<file path="config.mk">
export PLATFORM = ihp-sg13g2
export DESIGN_NAME = uart_transceiver
export DESIGN_NICKNAME = d
export VERILOG_FILES = /design/src/rtl/uart_transceiver.sv
export SDC_FILE = /design/constraint.sdc
export NUM_CORES = 1
export LEC_CHECK = 0
export BUFFER_PORTS_ARGS = -buffer_cell sg13g2_buf_2
export CORE_ASPECT_RATIO = 0.7
export CORE_UTILIZATION = 53
export DETAILED_ROUTE_END_ITERATION = 8
export PLACE_DENSITY = 0.8
export SYNTH_ARGS = -nofsm -noshare
export SYNTH_HDL_FRONTEND = slang
export SYNTH_SLANG_ARGS = --single-unit
</file>
<file path="constraint.sdc">
create_clock -name clk -period 1.2 [get_ports clk]
set_clock_uncertainty 0.05 [all_clocks]
set_input_delay 0.06 -clock clk [delete_from_list [all_inputs] [get_ports clk]]
set_output_delay 0.06 -clock clk [all_outputs]
set_load 0.01 [all_outputs]
</file>
<file path="src/rtl/uart_transceiver.sv">
// Full-duplex 8-bit UART with even parity: independent transmit and receive engines on one clock.
// Frame: start(0), d0..d7 LSB first, even parity, stop(1); each bit lasts CLKS_PER_BIT clocks.
module uart_transceiver #(
  parameter int CLKS_PER_BIT = 104
) (
  input  logic       clk,
  input  logic       rst_n,
  input  logic       s1,
  input  logic       s0,
  input  logic       run,
  input  logic [7:0] din,
  output logic [7:0] dout,
  output logic       tx,
  input  logic       rx,
  output logic       done,
  output logic       err
);

  localparam int CW = $clog2(CLKS_PER_BIT + 1);
  localparam logic [CW-1:0] BIT_LAST  = CW'(CLKS_PER_BIT - 1);
  localparam logic [CW-1:0] HALF_LAST = CW'((CLKS_PER_BIT / 2) - 1);

  typedef enum logic [2:0] {
    S_IDLE   = 3'd0,
    S_START  = 3'd1,
    S_DATA   = 3'd2,
    S_PARITY = 3'd3,
    S_STOP   = 3'd4
  } state_t;

  function automatic logic even_par(input logic [7:0] d);
    return ^d;
  endfunction

  // Modes 01/10 enable the transmitter, 01/11 enable the receiver.
  logic tx_en;
  logic rx_en;
  assign tx_en = s1 ^ s0;
  assign rx_en = s0;

  state_t          tx_state_q;
  logic [CW-1:0]   tx_cnt_q;
  logic [2:0]      tx_bit_q;
  logic [7:0]      tx_shift_q;
  logic            tx_par_q;
  logic            tx_q;
  logic            run_q;
  logic            run_prev_q;
  logic            run_rise;

  assign run_rise = run_q & ~run_prev_q;

  // Transmit engine: run edge detection, frame sequencing and registered tx line.
  always_ff @(posedge clk or negedge rst_n) begin
    if (!rst_n) begin
      tx_state_q <= S_IDLE;
      tx_cnt_q   <= '0;
      tx_bit_q   <= 3'd0;
      tx_shift_q <= 8'h00;
      tx_par_q   <= 1'b0;
      tx_q       <= 1'b1;
      run_q      <= 1'b0;
      run_prev_q <= 1'b0;
    end else begin
      run_q      <= run;
      run_prev_q <= run_q;
      case (tx_state_q)
        S_IDLE: begin
          tx_q     <= 1'b1;
          tx_cnt_q <= '0;
          tx_bit_q <= 3'd0;
          if (run_rise && tx_en) begin
            tx_shift_q <= din;
            tx_par_q   <= even_par(din);
            tx_q       <= 1'b0;
            tx_state_q <= S_START;
          end
        end
        S_START: begin
          if (tx_cnt_q == BIT_LAST) begin
            tx_cnt_q   <= '0;
            tx_q       <= tx_shift_q[0];
            tx_state_q <= S_DATA;
          end else begin
            tx_cnt_q <= tx_cnt_q + 1'b1;
          end
        end
        S_DATA: begin
          if (tx_cnt_q == BIT_LAST) begin
            tx_cnt_q <= '0;
            if (tx_bit_q == 3'd7) begin
              tx_bit_q   <= 3'd0;
              tx_q       <= tx_par_q;
              tx_state_q <= S_PARITY;
            end else begin
              tx_bit_q   <= tx_bit_q + 3'd1;
              tx_shift_q <= {1'b0, tx_shift_q[7:1]};
              tx_q       <= tx_shift_q[1];
            end
          end else begin
            tx_cnt_q <= tx_cnt_q + 1'b1;
          end
        end
        S_PARITY: begin
          if (tx_cnt_q == BIT_LAST) begin
            tx_cnt_q   <= '0;
            tx_q       <= 1'b1;
            tx_state_q <= S_STOP;
          end else begin
            tx_cnt_q <= tx_cnt_q + 1'b1;
          end
        end
        S_STOP: begin
          if (tx_cnt_q == BIT_LAST) begin
            tx_cnt_q   <= '0;
            tx_state_q <= S_IDLE;
          end else begin
            tx_cnt_q <= tx_cnt_q + 1'b1;
          end
          tx_q <= 1'b1;
        end
        default: begin
          tx_state_q <= S_IDLE;
          tx_cnt_q   <= '0;
          tx_q       <= 1'b1;
        end
      endcase
    end
  end

  logic rx_meta_q;
  logic rx_sync_q;
  logic rx_prev_q;
  logic rx_fall;

  assign rx_fall = rx_prev_q & ~rx_sync_q;

  // Two-flop synchroniser for the asynchronous rx line plus a delayed copy for edge detection.
  always_ff @(posedge clk or negedge rst_n) begin
    if (!rst_n) begin
      rx_meta_q <= 1'b1;
      rx_sync_q <= 1'b1;
      rx_prev_q <= 1'b1;
    end else begin
      rx_meta_q <= rx;
      rx_sync_q <= rx_meta_q;
      rx_prev_q <= rx_sync_q;
    end
  end

  state_t          rx_state_q;
  logic [CW-1:0]   rx_cnt_q;
  logic [2:0]      rx_bit_q;
  logic [7:0]      rx_shift_q;
  logic            rx_par_q;
  logic [7:0]      dout_q;
  logic            done_q;
  logic            err_q;

  // Receive engine: mid-bit sampling; the start bit is re-checked at its midpoint to reject glitches.
  always_ff @(posedge clk or negedge rst_n) begin
    if (!rst_n) begin
      rx_state_q <= S_IDLE;
      rx_cnt_q   <= '0;
      rx_bit_q   <= 3'd0;
      rx_shift_q <= 8'h00;
      rx_par_q   <= 1'b0;
      dout_q     <= 8'h00;
      done_q     <= 1'b0;
      err_q      <= 1'b0;
    end else begin
      done_q <= 1'b0;
      case (rx_state_q)
        S_IDLE: begin
          rx_cnt_q <= '0;
          rx_bit_q <= 3'd0;
          if (rx_en && rx_fall) begin
            rx_state_q <= S_START;
          end
        end
        S_START: begin
          if (rx_cnt_q == HALF_LAST) begin
            rx_cnt_q <= '0;
            if (!rx_sync_q) begin
              err_q      <= 1'b0;
              rx_state_q <= S_DATA;
            end else begin
              rx_state_q <= S_IDLE;
            end
          end else begin
            rx_cnt_q <= rx_cnt_q + 1'b1;
          end
        end
        S_DATA: begin
          if (rx_cnt_q == BIT_LAST) begin
            rx_cnt_q   <= '0;
            rx_shift_q <= {rx_sync_q, rx_shift_q[7:1]};
            if (rx_bit_q == 3'd7) begin
              rx_bit_q   <= 3'd0;
              rx_state_q <= S_PARITY;
            end else begin
              rx_bit_q <= rx_bit_q + 3'd1;
            end
          end else begin
            rx_cnt_q <= rx_cnt_q + 1'b1;
          end
        end
        S_PARITY: begin
          if (rx_cnt_q == BIT_LAST) begin
            rx_cnt_q   <= '0;
            rx_par_q   <= rx_sync_q;
            rx_state_q <= S_STOP;
          end else begin
            rx_cnt_q <= rx_cnt_q + 1'b1;
          end
        end
        S_STOP: begin
          if (rx_cnt_q == BIT_LAST) begin
            rx_cnt_q   <= '0;
            dout_q     <= rx_shift_q;
            done_q     <= 1'b1;
            err_q      <= (even_par(rx_shift_q) ^ rx_par_q) | ~rx_sync_q;
            rx_state_q <= S_IDLE;
          end else begin
            rx_cnt_q <= rx_cnt_q + 1'b1;
          end
        end
        default: begin
          rx_state_q <= S_IDLE;
          rx_cnt_q   <= '0;
        end
      endcase
    end
  end

  assign tx   = tx_q;
  assign dout = dout_q;
  assign done = done_q;
  assign err  = err_q;

endmodule

</file>
Word-level counts from Yosys, hierarchy flattened
Cells that the tools add are included.

Bits of input ports: 14. Memories: 0. Register bits: 60. ROM bits: 0. Logic and storage cells: 121. Output and inout port bits: 11. Bits in latches: 0. Bits in writable memories: 0.

Eq/ne operators: 27. Multiplexer cells: 42. Divide/modulo/power cells: 0. Bitwise gates (word level): 7. Order comparisons: 0. Add/subtract/negate cells: 4. Shift operators: 0. Reductions and logical operators: 22. $mul: 0.

Operator list (number): $mux 3 (16); $pmux 3 s5 (2); $mux 7 (4); $ne 2x2->1 const B (14); $mux 8 (3); $pmux 8 s2 (1); $reduce_xor 8->1 (2); $add 7x1->7 const B (2); $eq 7x7->1 const B (2); $pmux 7 s2 (1); $eq 3x2->1 const B (4); $eq 3x3->1 const B (4); $pmux 3 s2 (2); $reduce_and 2->1 (6); $reduce_and 6->1 (2); $mux 1 (10); $reduce_and 4->1 (2); $eq 7x6->1 const B (1); $add 3x1->3 const B (2); $eq 3x1->1 const B (2); $logic_not 3->1 (2); $reduce_bool 2->1 (3); $pmux 1 s4 (1); $reduce_or 4->1 (1); other kinds (9) (13).

Longest topological paths before layout
Gate-level depths: netlist (run 1).

Depth after elaboration: 5. Depth in mapped cells: 7. Mapped depth without buffers: 5.

Worst setup path after synthesis (run 1)
OpenSTA, ideal clock, no wires.

Path kind: register to register. From: register tx_cnt_q[0]. To: register tx_shift_q[0]. Setup time: 0.122 ns. Path buffers: 2. Setup slack: -0.066 ns. Data arrival time: 1.094 ns. Data required time: 1.028 ns. Stages on the path, launching flop included: 8. Period minus slack after synthesis: 1.266 ns. Cell sequence: dfrbpq_1 and3_1 buf_8 and3_1 buf_8 nand3_1 a21oi_2 mux2_1.

Word-level cells in the longest chain between the ends: 3.

RTL lines: start, declared (RTL line 42) `logic [CW-1:0] tx_cnt_q;`; start signal, assigned (RTL line 85) `tx_cnt_q <= tx_cnt_q + 1'b1;`; start signal, assigned (RTL line 101) `tx_cnt_q <= tx_cnt_q + 1'b1;`; start signal, assigned (RTL line 110) `tx_cnt_q <= tx_cnt_q + 1'b1;`; $eq 7x7->1 (RTL line 89) `if (tx_cnt_q == BIT_LAST) begin`; $ne 2x2->1 (no line); $reduce_and 4->1 (no line); end signal, assigned (RTL line 73) `tx_shift_q <= din;`; end signal, assigned (RTL line 97) `tx_shift_q <= {1'b0, tx_shift_q[7:1]};`; end, declared (RTL line 44) `logic [7:0] tx_shift_q;`.

No other way between the ends. A chain may end at the register's enable or synchronous reset.

Final worst setup path (run 1)
From: register rx_cnt_q[0]. To: register rx_shift_q[3].

Word-level cells in the longest chain between the ends: 2.

RTL lines: start, declared (RTL line 152) `logic [CW-1:0] rx_cnt_q;`; start signal, assigned (RTL line 191) `rx_cnt_q <= rx_cnt_q + 1'b1;`; start signal, assigned (RTL line 205) `rx_cnt_q <= rx_cnt_q + 1'b1;`; start signal, assigned (RTL line 214) `rx_cnt_q <= rx_cnt_q + 1'b1;`; $eq 7x7->1 (RTL line 195) `if (rx_cnt_q == BIT_LAST) begin`; $reduce_and 2->1 (no line); end signal, assigned (RTL line 197) `rx_shift_q <= {rx_sync_q, rx_shift_q[7:1]};`; end, declared (RTL line 154) `logic [7:0] rx_shift_q;`.

No other way between the ends.

==> results.yml, run 1 <==
worst_setup_path:
  cp.arrival_ps: 1340
  startpoint: "rx_cnt_q[0]"
  path_max_fanout: 8
  reg2reg_to: "rx_shift_q[3]"
  cp-end-kind: "register"
  worstSetupStartpointType: "register"
  crit_required_ps: 1360
  reg2reg_depth: 5
  path_class: "reg -> reg"
  r2r_slack_ps: 10
  r2r-start: "rx_cnt_q[0]"
logic_synthesis:
  synth_seq_cells: 60
  synth_comb_area_leader: "simple AND/OR/NAND/NOR gates"
  seq_area_frac_synth_pct: 54.9
  synthXorXnorAreaFrac_pct: 7.04
  synth_area_sq_um: 5360
  yosys.area_share.simple_pct: 16.5
  synth_compound_area_share_pct: 6.23
  yosys_warnings: 1
  ys_dominant_reg_cell: "dfrbpq_1"
  syn_inst: 275
  yosys.cell_types.count: 32
  syn_nets: 289
  syn_area_per_cell_sq_um: 19.5
  yosys-mux-area-fraction_pct: 11.9
run_status:
  outcome: "finished with violations"
  violations: "max-fanout violations"
timing:
  tns_ps: 0
  layout_setup_ws_ps: 12.0
  finalCriticalPeriod_ps: 1190
  max_slew_margin_pct: 90.0
  worst_slew_pin_slew_ps: 250
  setup_violations: 0
  drv_fanout: 1
  period_share_pct: 99.0
  slew_violations: 0
  max_freq_mhz: 842
  finalHoldViolCount: 0
  rsz0062_at_grt: "true"
  whs_ps: 88.4
floorplan:
  fp.coreArea_sq_um: 9490
  ios: 25
  die_h_microns: 119
  dieWidth_microns: 155
  row_count: 21
  taps: 0
  start_util_pct: 56.5
  die_area_sq_um: 18500
drt:
  viasPerCell: 6.06
  antenna_left: 0
  drt_wl_total_microns: 8600
  drc: 0
  routed-via-count: 2259
  drtIter0Drc: 108
  wl_per_cell_microns: 23.1
  dr.pass1.iters: 4
placed_design:
  place_congestion: 0.455
  portBuffers: 24
  place_hpwl_microns: 6170
  dpl_worst_slack_ps: -13.6
grt:
  grt_pass1_vias: 2391
  track_usage_pct: 6.75
  overflow: 0
  grt_first_pass_wirelength_microns: 14100
  grt_max_degree: 17
  antenna_found_initial: 0
clock_network:
  clock_latency_ps: 330
  clockRootBuffer: "buf_4"
  cts_made_buffers: 17
  cts.htree.levels: 4
  clock-sinks: 60
  cts.clk_slew.worst_paths_ps: 30
  clockBufferDepth: 2
  cts_tree: "built"
run:
  max_cap_viol_count: 0
worst_hold_path:
  min_to: "rx_state_q[1]"
  min-delay-start: "s0"
  hp-class: "in -> reg"
  min_path_cells: 5
pwr:
  ir_drop_mv: 17.7
  p_per_area_nw_per_um2: 691
  p_leak_uw: 0.237
layout:
  nets: 375
  final_cell_mix: "dfrbpq_1 (58), buf_1 (42), mux2_1 (35), buf_2 (29), nor2_1 (25)"
  layout-drive-gt1-share_pct: 16.6
  num_antenna_cells: 0
  area_growth_pct: 21.8
  final_common_cell: "dfrbpq_1"
## layout make-up
cell class,instances,area (sq um)
fill,409,2960
sequential,60,2940
multi-input combinational,191,2260
timing repair buffer,76,760
clock buffer,27,464
inverter,15,81.6
clock inverter,4,21.8
## sequential cells by signal, indices dropped and copies added, names as in the netlist, 3 cells and up
signal	flops
dout	8
tx_cnt_q	7
rx_cnt_q	7
rx_shift_q	8
tx_shift_q	8
tx_bit_q	3
tx_state_q	3
rx_state_q	3
rx_bit_q	3
## power by group
part / switching (uW) / internal, uW
registers: 6.83 / 2670
clock network: 605 / 1100
logic: 56.2 / 64.2
total: 668 / 3840
## routing by layer
layer   wire length [microns]  GRT usage, %  vias up
Metal5                      0             0        -
Metal4                    175             0        0
Metal3                   4020          11.4       43
Metal2                   4400          16.1     1037
Metal1                      -             -     1179
## worst max-delay path: stages, from the launching register on
cell,delay [ps]
dfrbpq_2,210
nand3_1,150
or4_1,240
nor3_2,140
buf_8,130
mux2_1,150
## synth_stat cells, types with 2 or more instances
| master | instances | share of area, % |
|---|---|---|
| o21ai_1 | 12 | 2.0 |
| nand4_1 | 5 | 1.0 |
| nand3_1 | 14 | 2.4 |
| mux2_1 | 35 | 12 |
| or4_1 | 3 | 0.81 |
| nor3_1 | 3 | 0.51 |
| and3_1 | 3 | 0.71 |
| or2_1 | 3 | 0.51 |
| inv_1 | 15 | 1.5 |
| buf_1 | 5 | 0.68 |
| and2_1 | 3 | 0.51 |
| dfrbpq_1 | 60 | 55 |
| xor2_1 | 8 | 2.2 |
| a221oi_1 | 2 | 0.54 |
| xnor2_1 | 18 | 4.9 |
| a21oi_1 | 11 | 1.9 |
| nand2b_1 | 7 | 1.2 |
| a22oi_1 | 4 | 0.81 |
| a21o_1 | 3 | 0.71 |
| nand3b_1 | 3 | 0.71 |
| nor4_1 | 3 | 0.61 |
| nor2b_1 | 4 | 0.68 |
| nand2_1 | 15 | 2.0 |
| nor2_1 | 27 | 3.7 |
| buf_8 | 2 | 0.88 |
## how the worst max path moves through the flow
stage	cells past startpoint	endpoint	slack (ps)
finish	5	rx_shift_q[3]	10
global route	5	rx_state_q[0]	-50
CTS	6	rx_bit_q[2]	8
detailed placement	6	rx_bit_q[2]	-10
global placement	5	rx_shift_q[6]	50
floorplan	7	tx_shift_q[0]	-40
## kinds of logic after synthesis
family	after synthesis
AO/OA/AOI/OAI	33
AND/OR/NAND/NOR	97
buffers and inverters	24
XOR/XNOR	26
flip-flops	60
multiplexers	35
## per-stage QoR
| stage | instances | cell area, sq um | power [uW] | util (%) |
|---|---|---|---|---|
| floorplan | 275 | 5360 | 2740 | - |
| global placement | 325 | 5760 | 2800 | 60.7 |
| detailed placement | 325 | 5760 | 2800 | 60.7 |
| CTS | 367 | 6420 | 4530 | 67.7 |
| global route | 373 | 6530 | 4650 | 68.8 |
| finish | 373 | 6530 | 4510 | 68.8 |
## what timing repair did
action | CTS | global route
hold buffers | 11 | 0
pin swaps | 0 | 5
setup endpoints to repair | 2 | 33
endpoints found under the hold margin | 14 | 0
gates resized for setup | 1 | 10
setup buffers | 0 | 6
Power figures use the tool's default switching activity.
==> run 2, diff against run 1 <==
--- a/config.mk
+++ b/config.mk
@@ -5,11 +5,14 @@
 export SDC_FILE = /design/constraint.sdc
 export NUM_CORES = 1
 export LEC_CHECK = 0
+export ABC_AREA = 1
 export BUFFER_PORTS_ARGS = -buffer_cell sg13g2_buf_2
 export CORE_ASPECT_RATIO = 0.7
 export CORE_UTILIZATION = 53
 export DETAILED_ROUTE_END_ITERATION = 8
-export PLACE_DENSITY = 0.8
+export PLACE_DENSITY = 0.81
+export RECOVER_POWER = 50
+export SLEW_MARGIN = 20
 export SYNTH_ARGS = -nofsm -noshare
 export SYNTH_HDL_FRONTEND = slang
 export SYNTH_SLANG_ARGS = --single-unit
==> results.yml, run 2 <==
layout:
  final_common_cell: "dfrbpq_1"
  nets: 432
  num_antenna_cells: 0
  fin_area_sq_um: 6310
  final_cell_mix: "dfrbpq_1 (58), nand2_1 (54), inv_1 (41), o21ai_1 (39), buf_1 (38)"
  area_growth_pct: 21.8
  final.fill_count: 420
  layout-drive-gt1-share_pct: 17.1
floorplan:
  fp.coreArea_sq_um: 9340
  ios: 25
  die_area_sq_um: 18000
  start_util_pct: 55.5
  row_count: 21
  taps: 0
  die_h_microns: 118
  dieWidth_microns: 153
logic_synthesis:
  yosysTopAreaCell: "dfrbpq_1"
  synth.area.top_cells: "dfrbpq_1 (57%), nand2_1 (8.0%), o21ai_1 (6.8%), nor2_1 (4.9%), inv_1 (4.2%)"
  yosysMostFrequentCell: "dfrbpq_1"
  synth_area_sq_um: 5180
  yosys.cell_types.count: 23
  syn_area_per_cell_sq_um: 15.8
  synth_top_area_share_pct: 56.7
  seq_area_frac_synth_pct: 56.7
  synth_common_cells: "dfrbpq_1 (60), nand2_1 (57), inv_1 (40)"
  syn_nets: 342
  synth_seq_cells: 60
  ys_dominant_reg_cell: "dfrbpq_1"
  yosys_warnings: 1
  syn_inst: 328
worst_setup_path:
  cp-end-kind: "register"
  path_max_fanout: 5
  startpoint: "rx_cnt_q[0]"
  crit_required_ps: 1350
  path_class: "reg -> reg"
  r2r_slack_ps: 60
  endpoint: "rx_state_q[0]"
  worstSetupStartpointType: "register"
  cp.arrival_ps: 1290
  r2r-start: "rx_cnt_q[0]"
  reg2reg_to: "rx_state_q[0]"
  reg2reg_depth: 8
clock_network:
  clock_latency_ps: 330
  cts_made_buffers: 17
  clock-sinks: 60
  clockBufferDepth: 2
  cts_tree: "built"
  cts.clk_slew.worst_paths_ps: 30
  clockRootBuffer: "buf_4"
  cts.htree.levels: 4
grt:
  grt_max_degree: 17
  grt_first_pass_wirelength_microns: 13500
  grt_pass1_vias: 2384
  track_usage_pct: 6.57
  overflow: 0
  antenna_found_initial: 0
placed_design:
  place_congestion: 0.450
  placedInstanceArea_sq_um: 5620
  place_hpwl_microns: 5940
  portBuffers: 24
  dpl_worst_slack_ps: -2.34
timing:
  max_freq_mhz: 880
  max_slew_margin_pct: 91.0
  worst_slew_pin_slew_ps: 226
  whs_ps: 70.9
  rsz0062_at_grt: "true"
  finalCriticalPeriod_ps: 1140
  finalHoldViolCount: 0
  layout_setup_ws_ps: 63.6
  period_share_pct: 94.7
  tns_ps: 0
  drv_fanout: 1
  slew_violations: 0
  setup_violations: 0
drt:
  viasPerCell: 5.58
  wl_per_cell_microns: 19.6
  dr.pass1.iters: 4
  drtIter0Drc: 161
  drc: 0
  routed-via-count: 2342
  antenna_left: 0
  drt_wl_total_microns: 8220
pwr:
  p_per_area_nw_per_um2: 950
  ir_drop_mv: 12.1
  p_leak_uw: 0.237
worst_hold_path:
  hp-class: "in -> reg"
run_status:
  outcome: "finished with violations"
  violations: "max-fanout violations"
run:
  max_cap_viol_count: 0
run 2: cell count changes after synthesis, moves of 4 or more:
cell and delta:
nand2_1 +42, inv_1 +25, mux2_1 -35, buf_1 -4
xnor2_1 -10, nor3_1 +10, nand2_2 +8, nor2_1 +8
o21ai_1 +27, nand4_1 -5, a22oi_1 -4, a21oi_1 +10
run 2: what timing repair did:
item / in CTS / in global routing
hold buffers: 11 / 0
endpoints found under the hold margin: 13 / 0
pin swaps: 0 / 3
gates resized for setup: 1 / 12
setup buffers: 0 / 8
endpoints found under the setup margin: 1 / 27
run 2: logic make-up after synthesis:
| logic type | Yosys count | synth area share, % |
|---|---|---|
| XOR/XNOR | 13 | 3.64 |
| AND/OR/NAND/NOR | 147 | 23.3 |
| buffers and inverters | 47 | 5.50 |
| AO/OA/AOI/OAI | 61 | 10.8 |
| flip-flops | 60 | 56.7 |
run 2: how the worst min path moves through the flow:
| stage | start | to | cells after the start |
|---|---|---|---|
| after global placement | run | run_q | 1 |
| after CTS | s0 | rx_state_q[1] | 5 |
| after global routing | s0 | rx_state_q[0] | 5 |
| after detailed placement | run | run_q | 1 |
| final | s0 | rx_state_q[1] | 5 |
| after floorplan | run | run_q | 0 |
run 2: where the power goes:
part / total, uW / switching [uW] / internal (uW)
combinational: 1100 / 646 / 449
clock: 1570 / 555 / 1010
sequential: 3330 / 157 / 3180
run 2: layout make-up:
| type | count | area (sq um) | share of cell area, % |
|---|---|---|---|
| Timing Repair Buffer | 75 | 717 | 11.4 |
| Clock buffer | 17 | 392 | 6.21 |
| Clock inverter | 4 | 21.8 | 0.345 |
| Sequential cell | 60 | 2940 | 46.6 |
| Inverter | 43 | 245 | 3.88 |
| Multi-Input combinational cell | 221 | 1990 | 31.6 |
run 2: stage by stage:
step | instances | util (%) | total power, uW
3_5_place_dp | 380 | 60.2 | 4320
2_1_floorplan | 328 | - | 4010
3_3_place_gp | 380 | 60.2 | 4270
6_report | 420 | 67.6 | 6000
4_1_cts | 412 | 66.6 | 5920
5_1_grt | 420 | 67.6 | 6280
run 2: metal layers:
layer / wire, microns / share of wire, % / vias up / track usage, %
Metal2: 4520 / 55 / 1022 / 16.4
Metal4: 164 / 2.0 / 0 / 0
Metal3: 3540 / 43 / 35 / 10.6
Metal1: - / - / 1285 / -
Metal5: 0 / 0 / - / 0
run 2: critical path: stages, from the launching register on:
cell and delay (ps):
dfrbpq_1 200, nand2_1 100, inv_2 60, nand3_1 80, o21ai_1 160, nor2b_2 160
nand2_2 90, nor2_1 80, a21oi_1 50
==> run 3, diff against run 2 <==
--- a/config.mk
+++ b/config.mk
@@ -10,7 +10,7 @@
 export CORE_ASPECT_RATIO = 0.7
 export CORE_UTILIZATION = 53
 export DETAILED_ROUTE_END_ITERATION = 8
-export PLACE_DENSITY = 0.81
+export PLACE_DENSITY = 0.78
 export RECOVER_POWER = 50
 export SLEW_MARGIN = 20
 export SYNTH_ARGS = -nofsm -noshare
==> constraint.sdc (replaced) <==
create_clock -name clk -period 1.2 [get_ports clk]
set_clock_uncertainty 0.05 [all_clocks]
set_input_delay 0.06 -clock clk [delete_from_list [all_inputs] [get_ports clk]]
set_output_delay 0.06 -clock clk [all_outputs]
set_load 0.005 [all_outputs]
==> results.yml, run 3 (same netlist as run 2, synthesis figures left out) <==
run_status:
  outcome: "finished with violations"
  violations: "max-fanout violations"
grt:
  grt_max_degree: 17
  antenna_found_initial: 0
  track_usage_pct: 6.49
  grt_pass1_vias: 2409
  overflow: 0
  grt_first_pass_wirelength_microns: 13500
floorplan:
  fp.coreArea_sq_um: 9340
  ios: 25
  start_util_pct: 55.5
  die_h_microns: 118
  row_count: 21
  taps: 0
  die_area_sq_um: 18000
  dieWidth_microns: 153
worst_setup_path:
  path_max_fanout: 8
  cp-end-kind: "register"
  worstSetupStartpointType: "register"
  critPathMaxStageDelay_ps: 190
  crit_top_cell: "nand2_2"
  path_class: "reg -> reg"
  cp.arrival_ps: 1290
  path_delay_family: "simple AND/OR/NAND/NOR gates"
  crit_slowest_cell: "dfrbpq_2"
  path_cells: "nand2_2 > inv_2 > nand2_2 > inv_2 > nand2_2 > nor2b_2 > nand2_2 > nand2_1 > nand2_2 > buf_8 > o21ai_1"
  crit_required_ps: 1340
  worst-path-buf-inv: 3
drt:
  drtIter0Drc: 125
  viasPerCell: 5.76
  metal4RoutedLength_microns: 211
  drc: 0
  dr.pass1.iters: 4
  drt_wl_total_microns: 8240
  antenna_left: 0
  routed-via-count: 2384
  wl_per_cell_microns: 19.9
  dr_wl_metal3_microns: 3490
  metal2_length_microns: 4520
pwr:
  swShare_pct: 22.1
  p_int_uw: 4640
  p_switching_uw: 1320
  p_per_area_nw_per_um2: 952
  ir_drop_mv: 11.0
  seq_power_share_pct: 55.9
  p_leak_uw: 0.233
  p_comb_share_pct: 18.0
  clockPowerShare_pct: 26.1
layout:
  area_growth_pct: 20.9
  nets: 426
  instances_no_fill: 414
  layout-drive-gt1-share_pct: 15.5
  final.fill_count: 446
  final_cell_mix: "dfrbpq_1 (57), nand2_1 (54), inv_1 (43), o21ai_1 (39), buf_1 (38)"
  final_common_cell: "dfrbpq_1"
  num_antenna_cells: 0
timing:
  tns_ps: 0
  drv_fanout: 1
  max_slew_margin_pct: 90.8
  finalCriticalPeriod_ps: 1150
  max_freq_mhz: 872
  period_share_pct: 95.6
  setup_violations: 0
  worst_slew_pin_slew_ps: 231
  whs_ps: 67.7
  slew_violations: 0
  finalHoldViolCount: 0
clock_network:
  cts.clk_slew.worst_paths_ps: 30
  clockRootBuffer: "buf_4"
  clockBufferDepth: 2
  clock-sinks: 60
  cts_made_buffers: 17
  clock_latency_ps: 330
  cts.htree.levels: 4
  cts_tree: "built"
placed_design:
  place_hpwl_microns: 5970
  place_congestion: 0.460
  portBuffers: 24
  place_inst: 372
run:
  max_cap_viol_count: 0
worst_hold_path:
  hp-class: "in -> reg"
[run 3: stage by stage]
stage / utilization (%) / worst slack (ps) / area, sq um / power, uW
finish: 67.1 / 52.6 / 6260 / 5960
global route: 67.1 / -29.6 / 6260 / 6230
detailed placement: 59.3 / 20.1 / 5540 / 4290
global placement: 59.3 / 41.7 / 5540 / 4260
floorplan: - / 147 / 5180 / 4010
CTS: 65.7 / 16.1 / 6140 / 5880
[run 3: power by group through the flow]
stage / Clock (uW) / Sequential [uW] / Combinational, uW
3_5_place_dp: 0 / 3340 / 942
5_1_grt: 1670 / 3360 / 1210
2_1_floorplan: 0 / 3310 / 703
6_report: 1550 / 3330 / 1070
4_1_cts: 1590 / 3320 / 974
3_3_place_gp: 0 / 3340 / 919
[run 3: what timing repair did]
action,CTS,global route
setup buffers,0,10
endpoints found under the setup margin,1,35
gates resized for setup,1,17
pin swaps,0,1
gates cloned,0,0
hold buffers,11,0
hold endpoints to repair,11,0
[run 3: per-layer routing]
| layer | up-vias | global-route usage, % | part of all wire [%] |
|---|---|---|---|
| Metal1 | 1279 | - | - |
| Metal2 | 1054 | 16.8 | 55 |
| Metal3 | 49 | 10.0 | 42 |
| Metal4 | 2 | 0 | 2.6 |
| Metal5 | - | 0 | 0.19 |
[run 3: area by class of cell]
type / instances / area (sq um) / share of cell area (%)
clock buffer: 17 / 392 / 6.26
inverter: 43 / 241 / 3.85
sequential: 60 / 2940 / 47.0
timing repair buffer: 69 / 671 / 10.7
multi-input combinational: 221 / 1990 / 31.8
clock inverter: 4 / 21.8 / 0.348
[run 3: path summary, 6_finish.rpt]
| path | startpoint | cells after the start | slack, ps | to |
|---|---|---|---|---|
| min in group asynchronous | rst_n | 2 | 330 | rx_sync_q |
| setup reg to reg | tx_cnt_q[0] | 11 | 50 | tx_shift_q[5] |
| hold / removal | s0 | 5 | 70 | rx_state_q[0] |
| max in group asynchronous | rst_n | 4 | 250 | tx_bit_q[0] |
| setup / recovery | tx_cnt_q[0] | 11 | 50 | tx_shift_q[5] |
| hold reg to reg | rx_meta_q | 0 | 140 | rx_sync_q |
[run 3: worst reg2reg max path, delay by kind of cell (launching register included)]
family | cells | stage delay, ps
AND/OR/NAND/NOR | 7 | 470
buffers and inverters | 3 | 200
flip-flops | 1 | 190
AO/OA/AOI/OAI | 1 | 90
